### src/rtl/tlul_host_arbiter.sv
// Round-robin TL-UL arbiter: NumHosts host ports share one device port. A requests are forwarded
// combinationally; an in-order grant FIFO routes D responses back to their originating host.

package tlul_pkg;

  typedef struct packed {
    logic        a_valid;
    logic [2:0]  a_opcode;
    logic [2:0]  a_param;
    logic [1:0]  a_size;
    logic [7:0]  a_source;
    logic [31:0] a_address;
    logic [3:0]  a_mask;
    logic [31:0] a_data;
    logic        d_ready;
  } tl_h2d_t;

  typedef struct packed {
    logic        d_valid;
    logic [2:0]  d_opcode;
    logic [2:0]  d_param;
    logic [1:0]  d_size;
    logic [7:0]  d_source;
    logic        d_sink;
    logic [31:0] d_data;
    logic        d_error;
    logic        a_ready;
  } tl_d2h_t;

endpackage

module tlul_host_arbiter
  import tlul_pkg::*;
#(
  parameter int unsigned NumHosts       = 2,
  parameter int unsigned MaxOutstanding = 2
) (
  input  logic    clk_i,
  input  logic    rst_ni,
  input  tl_h2d_t tl_h_i [NumHosts],
  output tl_d2h_t tl_h_o [NumHosts],
  output tl_h2d_t tl_d_o,
  input  tl_d2h_t tl_d_i,
  output logic    busy_o
);

  localparam int unsigned IdxW = (NumHosts > 1) ? $clog2(NumHosts) : 1;
  localparam int unsigned PtrW = (MaxOutstanding > 1) ? $clog2(MaxOutstanding) : 1;
  localparam int unsigned CntW = $clog2(MaxOutstanding + 1);

  logic [IdxW-1:0] rr_ptr_q, rr_ptr_d;
  logic            lock_valid_q, lock_valid_d;
  logic [IdxW-1:0] lock_idx_q, lock_idx_d;
  logic [IdxW-1:0] fifo_q [MaxOutstanding];
  logic [IdxW-1:0] fifo_d [MaxOutstanding];
  logic [PtrW-1:0] wptr_q, wptr_d, rptr_q, rptr_d;
  logic [CntW-1:0] cnt_q, cnt_d;

  logic            pick_valid;
  logic [IdxW-1:0] pick_idx, cand;
  logic [IdxW-1:0] grant_idx, head_idx;
  logic            grant_valid, fifo_full, fifo_nonempty;
  logic            a_valid_o, d_ready_o, accept, complete;

  function automatic logic [PtrW-1:0] ptr_inc(input logic [PtrW-1:0] p);
    return (p == PtrW'(MaxOutstanding - 1)) ? '0 : p + 1'b1;
  endfunction

  // First requesting host at or above rr_ptr, wrapping around.
  always_comb begin
    pick_valid = 1'b0;
    pick_idx   = rr_ptr_q;
    cand       = '0;
    for (int unsigned i = 0; i < NumHosts; i++) begin
      cand = IdxW'((32'(rr_ptr_q) + i) % NumHosts);
      if (!pick_valid && tl_h_i[cand].a_valid) begin
        pick_valid = 1'b1;
        pick_idx   = cand;
      end
    end
  end

  assign fifo_full     = (cnt_q == CntW'(MaxOutstanding));
  assign fifo_nonempty = (cnt_q != '0);
  assign head_idx      = fifo_q[rptr_q];
  assign grant_idx     = lock_valid_q ? lock_idx_q : pick_idx;
  // Outputs are quiesced while reset is held so nothing is offered to the device.
  assign grant_valid   = rst_ni && !fifo_full && (lock_valid_q || pick_valid);
  assign a_valid_o     = grant_valid && tl_h_i[grant_idx].a_valid;
  assign d_ready_o     = fifo_nonempty && tl_h_i[head_idx].d_ready;
  assign accept        = a_valid_o && tl_d_i.a_ready;
  assign complete      = tl_d_i.d_valid && d_ready_o;
  assign busy_o        = fifo_nonempty;

  always_comb begin
    tl_d_o = '0;
    if (grant_valid) begin
      tl_d_o = tl_h_i[grant_idx];
    end
    tl_d_o.a_valid = a_valid_o;
    tl_d_o.d_ready = d_ready_o;
    for (int unsigned h = 0; h < NumHosts; h++) begin
      tl_h_o[h]         = tl_d_i;
      tl_h_o[h].a_ready = grant_valid && (grant_idx == IdxW'(h)) && tl_d_i.a_ready;
      tl_h_o[h].d_valid = fifo_nonempty && (head_idx == IdxW'(h)) && tl_d_i.d_valid;
    end
  end

  always_comb begin
    rr_ptr_d     = rr_ptr_q;
    lock_valid_d = lock_valid_q;
    lock_idx_d   = lock_idx_q;
    fifo_d       = fifo_q;
    wptr_d       = wptr_q;
    rptr_d       = rptr_q;
    cnt_d        = cnt_q;
    if (accept) begin
      rr_ptr_d       = (grant_idx == IdxW'(NumHosts - 1)) ? '0 : grant_idx + 1'b1;
      lock_valid_d   = 1'b0;
      fifo_d[wptr_q] = grant_idx;
      wptr_d         = ptr_inc(wptr_q);
    end else if (a_valid_o) begin
      // Stalled beat: pin the grant so the offered request stays stable.
      lock_valid_d = 1'b1;
      lock_idx_d   = grant_idx;
    end
    if (complete) begin
      rptr_d = ptr_inc(rptr_q);
    end
    case ({accept, complete})
      2'b10:   cnt_d = cnt_q + 1'b1;
      2'b01:   cnt_d = cnt_q - 1'b1;
      default: cnt_d = cnt_q;
    endcase
  end

  always_ff @(posedge clk_i or negedge rst_ni) begin
    if (!rst_ni) begin
      rr_ptr_q     <= '0;
      lock_valid_q <= 1'b0;
      lock_idx_q   <= '0;
      fifo_q       <= '{default: '0};
      wptr_q       <= '0;
      rptr_q       <= '0;
      cnt_q        <= '0;
    end else begin
      rr_ptr_q     <= rr_ptr_d;
      lock_valid_q <= lock_valid_d;
      lock_idx_q   <= lock_idx_d;
      fifo_q       <= fifo_d;
      wptr_q       <= wptr_d;
      rptr_q       <= rptr_d;
      cnt_q        <= cnt_d;
    end
  end

`ifndef SYNTHESIS
  d_valid_without_request: assert property (@(posedge clk_i) disable iff (!rst_ni)
      !(tl_d_i.d_valid && !fifo_nonempty));
`endif

endmodule

### config.mk
export PLATFORM = asap7
export DESIGN_NAME = tlul_host_arbiter
export DESIGN_NICKNAME = d
export VERILOG_FILES = /design/src/rtl/tlul_host_arbiter.sv
export SDC_FILE = /design/constraint.sdc
export NUM_CORES = 1
export LEC_CHECK = 0
export ABC_AREA = 1
export BUFFER_PORTS_ARGS = -buffer_cell BUFx3_ASAP7_75t_R
export CELL_PAD_IN_SITES_DETAIL_PLACEMENT = 0
export CELL_PAD_IN_SITES_GLOBAL_PLACEMENT = 1
export CORE_MARGIN = 1
export CORE_UTILIZATION = 19
export CORNER = WC
export DETAILED_ROUTE_END_ITERATION = 16
export PLACE_DENSITY_LB_ADDON = 0.25
export REMOVE_ABC_BUFFERS = 1
export SLEW_MARGIN = 20
export SYNTH_ARGS = -nofsm -noshare
export SYNTH_HDL_FRONTEND = slang
export SYNTH_SLANG_ARGS = --single-unit
### constraint.sdc
# times in ps, capacitances in fF
create_clock -name clk_i -period 620 [get_ports clk_i]
set_input_delay 62 -clock clk_i [delete_from_list [all_inputs] [get_ports clk_i]]
set_output_delay 62 -clock clk_i [all_outputs]
set_load 10 [all_outputs]
==> results of run 1 <==
==> final timing paths <==
kind,from,endpoint,cells past startpoint
worst max register to register,cnt_q[0],fifo_q[1],8
worst min-delay path,rst_ni,fifo_q[0],2
worst max-delay path,cnt_q[0],tl_d_o[35],7
worst min register to register,lock_idx_q,lock_idx_q,2
max in group asynchronous,rst_ni,lock_idx_q,2
min in group clk_i,tl_d_i[0],lock_valid_q,3
==> synth_stat cells, drive strengths merged <==
| cell type | n | area (µm²) |
|---|---|---|
| AOI21 | 8 | 0.933 |
| NAND3 | 2 | 0.321 |
| INV | 15 | 0.744 |
| NOR3 | 2 | 0.321 |
| OAI21 | 10 | 1.17 |
| TIEHI | 1 | 0.0437 |
| BUF | 123 | 8.97 |
| OA21 | 1 | 0.102 |
| NAND2 | 10 | 0.991 |
| DFFASRHQN | 9 | 3.41 |
| AND2 | 5 | 0.437 |
| XOR2 | 3 | 0.481 |
| AO21 | 3 | 0.262 |
| AO22 | 84 | 11.0 |
| NOR2 | 12 | 1.11 |
| AND3 | 3 | 0.262 |
| OA211 | 2 | 0.233 |
| OR3 | 1 | 0.0875 |
==> registers in the layout (all words and copies together) (netlist names) <==
| register | cells |
|---|---|
| wptr_q | 1 |
| rptr_q | 1 |
| lock_valid_q | 1 |
| cnt_q | 2 |
| lock_idx_q | 1 |
| fifo_q | 2 |
| rr_ptr_q | 1 |
==> final cells by class <==
class	instances	share of cell area
clock buffers	4	0.00769
flip-flops and latches	9	0.0693
tie cells	9	0.00799
multi-input cells	146	0.362
well taps	92	0.0545
inverters	15	0.0151
repair buffers	271	0.483
==> critical path: stages (launching register included) <==
cell         delay (ps)
DFFASRHQNx1         115
INVx1                40
OAI21x1              22
NOR2x1               52
AND2x4               62
BUFx3                62
AO22x1               50
BUFx3                48
==> power groups by stage <==
stage | Clock (mW) | Combinational [mW] | Sequential (mW)
3_3_place_gp | 0 | 0.432 | 0.0309
5_1_grt | 0.0138 | 0.443 | 0.0314
6_report | 0.0132 | 0.430 | 0.0309
4_1_cts | 0.0132 | 0.431 | 0.0308
2_1_floorplan | 0 | 0.311 | 0.0300
3_5_place_dp | 0 | 0.431 | 0.0311
==> cells by family (layout without fill, tap and decap cells) <==
logic type / after synthesis / count (layout) / share of synthesized area
AND/OR/NAND/NOR: 35 / 35 / 0.114
flip-flops: 9 / 9 / 0.110
buffers and inverters: 138 / 290 / 0.314
XOR/XNOR: 3 / 3 / 0.0156
other: 1 / 9 / 0.00142
AO/OA/AOI/OAI: 108 / 108 / 0.444
==> repair_timing <==
action,CTS,global route
setup buffers,0,0
gates resized for setup,0,2
hold endpoints to repair,9,0
hold buffers,1,0
setup endpoints to repair,0,67
==> per-layer routing <==
metal / vias up / GRT usage / share of wire
M7: - / 0.0192 / 0.019
M6: 40 / 0.0835 / 0.061
M5: 135 / 0.252 / 0.35
M4: 288 / 0.0906 / 0.16
M3: 381 / 0.132 / 0.22
M2: 1562 / 0.133 / 0.18
M1: 1255 / - / -
==> summary.txt, run 1 <==
Final layout
  • Most frequent cells in the layout: 268 x BUFx3, 84 x AO22x1, 11 x INVx1, 11 x NOR2x1, 10 x OAI21x1
  • Most common cell after layout, fill and taps aside: BUFx3
  • Non-Filler Instances: 546
  • Reg area: 3.41 µm²
  • Area of the multi-input gates: 17.8 µm²
  • Filler Cells Inserted: 774
  • Post-layout util: 0.313
  • Ant diodes: 0
  • Share of post-route cells with drive strength above 1: 0.645
  • Area Overhead vs Synth: 59.5%
  • Layout Cell Area excl Fill: 49.3 µm²
  • Final net count: 681

Critical path
  • CP startpoint kind: flop
  • Crit path DAT: 526 ps
  • Reg2reg setup slack: 162 ps
  • Worst EP required: 558 ps
  • Crit-path max FO: 25
  • CP endpoint kind: primary output
  • Critical path type: reg -> out

Die
  • Initial Util: 0.196
  • IO Count: 417
  • Num rows: 46
  • Die height: 14.8 µm
  • Die width: 14.8 µm
  • Die ar.: 218 µm²
  • Core ar.: 158 µm²

Place
  • GP Congestion: 0.628
  • Dpl hpwl: 2.23 mm
  • Pre-CTS WS: 82.3 ps
  • Placed instance count: 541
  • Number of port buffers: 266
  • Post-Place Cell Area: 48.7 µm²

Pwr
  • Internal power: 0.168 mW
  • Net switching power figure: 0.305 mW
  • Clock group share of total power: 0.028
  • Net Sw Frac: 0.644
  • Pwr/cell area: 9620 mW/mm²
  • Max IR drop VDD: 1370 µV
  • Tot Pwr: 0.474 mW
  • Comb pwr share: 0.907
  • Sequential power share: 0.065
  • Leak: 667 nW

Clock tree
  • CTS tree: done
  • CTS root buffer: BUFx4
  • Worst-path clk slew: 23 ps
  • Worst-skew pair later-pin latency: 68 ps
  • CTS Buffer Depth: 2
  • Clock Sinks: 9
  • H-tree depth: 1
  • CTS Buf Count: 3

Run
  • Max_cap viols: 0

STA
  • Final setup TNS: 0 ps
  • Crit share post-route: 0.948
  • Worst Tran Pin Value: 115 ps
  • Final worst slack: 32.4 ps
  • Final Hold Vio Count: 0
  • Setup-failing EPs final: 0
  • F_max: 1700 MHz
  • Unrepaired setup endpoints after global routing: false
  • Slew Viols, Final: 0
  • Worst hold margin: 10.9 ps
  • Clock Skew: 2.66 ps
  • Slew margin rel.: 0.642
  • Fin crit period: 588 ps

Routing
  • DR WL M4: 396 µm
  • First-pass iteration count of the detailed router: 4
  • Routed wire per std cell: 4.42 µm
  • Detail-routed via count per cell: 6.71
  • Initial DRC Count: 45
  • Post-route ant nets: 0
  • Total length of routed M3 wires: 542 µm
  • Vias after detailed routing: 3661
  • Routed M2 length: 431 µm
  • # DRC: 0
  • Total wire length: 2.41 mm

Synth
  • Synth Instances: 294
  • Area of the mapped netlist: 30.9 µm²
  • Netlist cell types: 22
  • #FFs+latches synth: 9
  • Sequential area share after synthesis: 0.110
  • Yosys warning total: 1
  • Mean Syn Cell Area: 0.105 µm²

Global routing
  • Vias in the first global route: 3417
  • Gr usage total: 0.126
  • Grt ovf: 0
  • First-pass GRT wire length: 2.95 mm
  • Largest net degree at the start of global routing: 43

Worst hold path
  • Worst Hold Class: in -> async

Run status
  • Status: finished clean
Power figures use the tool's default switching activity.
==> inputs of run 2 (changes only) <==
--- a/config.mk
+++ b/config.mk
@@ -5,13 +5,14 @@
 export SDC_FILE = /design/constraint.sdc
 export NUM_CORES = 1
 export LEC_CHECK = 0
-export ABC_AREA = 1
 export BUFFER_PORTS_ARGS = -buffer_cell BUFx3_ASAP7_75t_R
+export CAP_MARGIN = 10
 export CELL_PAD_IN_SITES_DETAIL_PLACEMENT = 0
 export CELL_PAD_IN_SITES_GLOBAL_PLACEMENT = 1
 export CORE_MARGIN = 1
-export CORE_UTILIZATION = 19
+export CORE_UTILIZATION = 23
 export CORNER = WC
+export CTS_CLUSTER_SIZE = 24
 export DETAILED_ROUTE_END_ITERATION = 16
 export PLACE_DENSITY_LB_ADDON = 0.25
 export REMOVE_ABC_BUFFERS = 1
==> run 2 against run 1 <==
Wire length fell by 17%. Clock skew up 0.22 ps. Setup slack got worse by 7.9 ps. Critical path type unchanged. Largest power group unchanged. Highest routed layer unchanged.
==> summary.txt, run 2 <==
Run status
  • Status: finished clean

Global routing
  • Grt ovf: 0 (unchanged)
  • First-pass GRT wire length: 2.73 mm (-7.4%)
  • Gr usage total: 0.0989 (-0.0271)
  • Vias in the first global route: 4309 (+26%)
  • Largest net degree at the start of global routing: 56 (+30%)

Final layout
  • Post-layout util: 0.341 (+0.0281)
  • Most common cell after layout, fill and taps aside: BUFx3
  • Most frequent cells in the layout: 267 x BUFx3, 171 x AND2x2, 89 x AO21x1, 9 x DFFASRHQNx1, 9 x TIEHIx1
  • Ant diodes: 0 (unchanged)
  • Area Overhead vs Synth: 44.4%
  • Biggest regs: cnt_q x2, fifo_q x2
  • Share of post-route cells with drive strength above 1: 0.770 (+0.124)
  • Final net count: 826 (+21%)
  • Filler Cells Inserted: 875 (+13%)

Routing
  • Total wire length: 2.00 mm (-17%)
  • Routed M2 length: 448 µm (+3.9%)
  • First-pass iteration count of the detailed router: 3 (-1)
  • Detail-routed via count per cell: 6.12 (-8.7%)
  • DR WL M4: 593 µm (+50%)
  • Vias after detailed routing: 4255 (+16%)
  • # DRC: 0 (unchanged)
  • Initial DRC Count: 80 (+78%)
  • Routed wire per std cell: 2.88 µm (-35%)
  • Total length of routed M3 wires: 488 µm (-10%)
  • Post-route ant nets: 0 (unchanged)

Critical path
  • Crit path DAT: 533 ps (+8 ps)
  • Worst R2R End: lock_idx_q
  • Critical path type: reg -> out
  • Crit-path max FO: 55 (+120%)
  • Reg2reg setup slack: 161 ps (about the same)
  • CP endpoint kind: primary output
  • Worst EP required: 558 ps (about the same)
  • CP startpoint kind: flop
  • FF-to-FF Start: cnt_q[1]
  • Worst reg2reg path depth: 7 (-1)

Die
  • IO Count: 417 (unchanged)
  • Die width: 15.2 µm (+3.3%)
  • Die height: 15.2 µm (+3.3%)
  • Initial Util: 0.236 (+0.0399)
  • Core ar.: 171 µm² (+8.3%)
  • Num rows: 48 (+4.3%)
  • Die ar.: 232 µm² (+6.7%)

Pwr
  • Net Sw Frac: 0.562 (-0.0821)
  • Clock group share of total power: 0.030 (+0.002)
  • Internal power: 0.256 mW (+52%)
  • Leak: 933 nW (+40%)
  • Max IR drop VDD: 2150 µV (+57%)
  • Pwr/cell area: 10100 mW/mm² (+4.8%)
  • Comb pwr share: 0.917 (+0.010)
  • Tot Pwr: 0.587 mW (+24%)
  • Net switching power figure: 0.330 mW (+8.0%)
  • Sequential power share: 0.053 (-0.012)

Synth
  • #FFs+latches synth: 9 (unchanged)
  • Commonest register cell after synthesis: DFFASRHQNx1
  • Synth area leaders: AND2x2 37%, BUFx2 22%, AO21x1 19%, DFFASRHQNx1 8.5%, NAND2x1 1.5%
  • Area of the mapped netlist: 40.3 µm² (+30%)
  • Asr flop ratio synth: 1.00 (unchanged)
  • Synth Instances: 444 (+51%)
  • Synth top cells by count: 171 x AND2x2, 121 x BUFx2, 89 x AO21x1
  • Mean Syn Cell Area: 0.0907 µm² (-14%)
  • Top cell type's share of synthesized area: 0.371 (+0.0146)
  • Yosys warning total: 1 (unchanged)
  • Netlist cell types: 28 (+27%)
  • Count leader, synth: AND2x2
  • Synth area leader: AND2x2
  • Sequential area share after synthesis: 0.0847 (-0.0257)

STA
  • Worst hold margin: 10.9 ps (-0.00420 ps)
  • Fin crit period: 595 ps (+7.88 ps)
  • Final Hold Vio Count: 0 (unchanged)
  • Worst Tran Pin Value: 197 ps (+82.4 ps)
  • F_max: 1680 MHz (-1.3%)
  • Crit share post-route: 0.960 (+0.0127)
  • Slew Viols, Final: 0 (unchanged)
  • Unrepaired setup endpoints after global routing: false
  • Slew margin rel.: 0.385 (-0.257)
  • Setup-failing EPs final: 0 (unchanged)
  • Clock Skew: 2.87 ps (+0.215 ps)

Clock tree
  • Worst-skew pair later-pin latency: 69 ps (about the same)
  • CTS Buffer Depth: 2 (unchanged)
  • CTS tree: done
  • H-tree depth: 1 (unchanged)
  • CTS Buf Count: 3 (unchanged)
  • Worst-path clk slew: 24 ps (about the same)
  • CTS root buffer: BUFx4
  • Clock Sinks: 9 (unchanged)

Run
  • Max_cap viols: 0 (unchanged)

Place
  • Dpl hpwl: 1.75 mm (-22%)
  • Number of port buffers: 266 (unchanged)
  • GP Congestion: 0.646 (+2.9%)

Worst hold path
  • Worst Hold Class: in -> async
## run 2: changes by cell type after synthesis, sizes merged, moves of 6 or more
cell	before	now
AOI21	8	2
NOR2	12	3
INV	15	8
AO21	3	91
OAI21	10	1
AND2	5	171
BUF	123	130
AO22	84	0
## run 2: power by group through the flow
stage                     Clock, mW  Combinational [mW]  Sequential (mW)
final                        0.0174               0.538           0.0314
after global routing         0.0183               0.559           0.0319
after CTS                    0.0175               0.543           0.0314
after detailed placement          0               0.542           0.0317
after global placement            0               0.540           0.0316
after floorplan                   0               0.432           0.0307
## run 2: what timing repair did
| item | 4_1_cts | 5_1_grt |
|---|---|---|
| endpoints found under the setup margin | 0 | 0 |
| endpoints found under the hold margin | 9 | 0 |
| hold buffers | 1 | 0 |
| gates resized for setup | 0 | 0 |
| setup buffers | 0 | 0 |
## run 2: how the worst max path moves through the flow
stage,slack (ps),from,end
6_report,25,lock_valid_q,tl_d_o[24]
5_1_grt,7,lock_valid_q,tl_d_o[52]
4_1_cts,26,lock_valid_q,tl_d_o[52]
3_5_place_dp,105,lock_valid_q,tl_d_o[52]
3_3_place_gp,111,lock_valid_q,tl_d_o[52]
2_1_floorplan,-69,lock_valid_q,tl_d_o[10]
## run 2: layout make-up
class,count,area [µm²],area share
tap,96,2.80,0.0481
clock buffer,4,0.510,0.00877
multi-input combinational,296,26.7,0.459
tie,9,0.394,0.00677
timing repair buffer,273,24.0,0.412
inverter,8,0.379,0.00652
sequential,9,3.41,0.0586
## run 2: worst max-delay path: stages, from the launching register on
cell and delay (ps):
DFFASRHQNx1 118, INVx2 27, AND2x2 38, AOI21x1 17, BUFx5 65, AND2x2 59
AO21x1 34, AND2x2 30, BUFx3 46
## run 2: metrics by stage
step	instances	cell area (µm²)	TNS, ps	worst slack [ps]
floorplan	322	30.9	-5920	-68.6
global placement	690	57.6	0	111
detailed placement	690	57.6	0	105
CTS	695	58.2	0	26.4
global route	695	58.2	0	6.89
finish	695	58.2	0	24.6
## run 2: routing by layer
| metal | share of wire | global-route usage | up-vias |
|---|---|---|---|
| M7 | 0.00050 | 0 | - |
| M6 | 0.067 | 0.0645 | 10 |
| M5 | 0.17 | 0.0826 | 74 |
| M4 | 0.30 | 0.154 | 310 |
| M3 | 0.24 | 0.111 | 414 |
| M2 | 0.22 | 0.130 | 1841 |
| M1 | - | - | 1606 |
## run 2: cells by family after synthesis
family / share of synthesized area
AND/OR/NAND/NOR: 0.422
AO/OA/AOI/OAI: 0.218
buffers and inverters: 0.251
adder cells (fa/ha/maj): 0.00326
flip-flops: 0.0847
XOR/XNOR: 0.0206
other: 0.00109
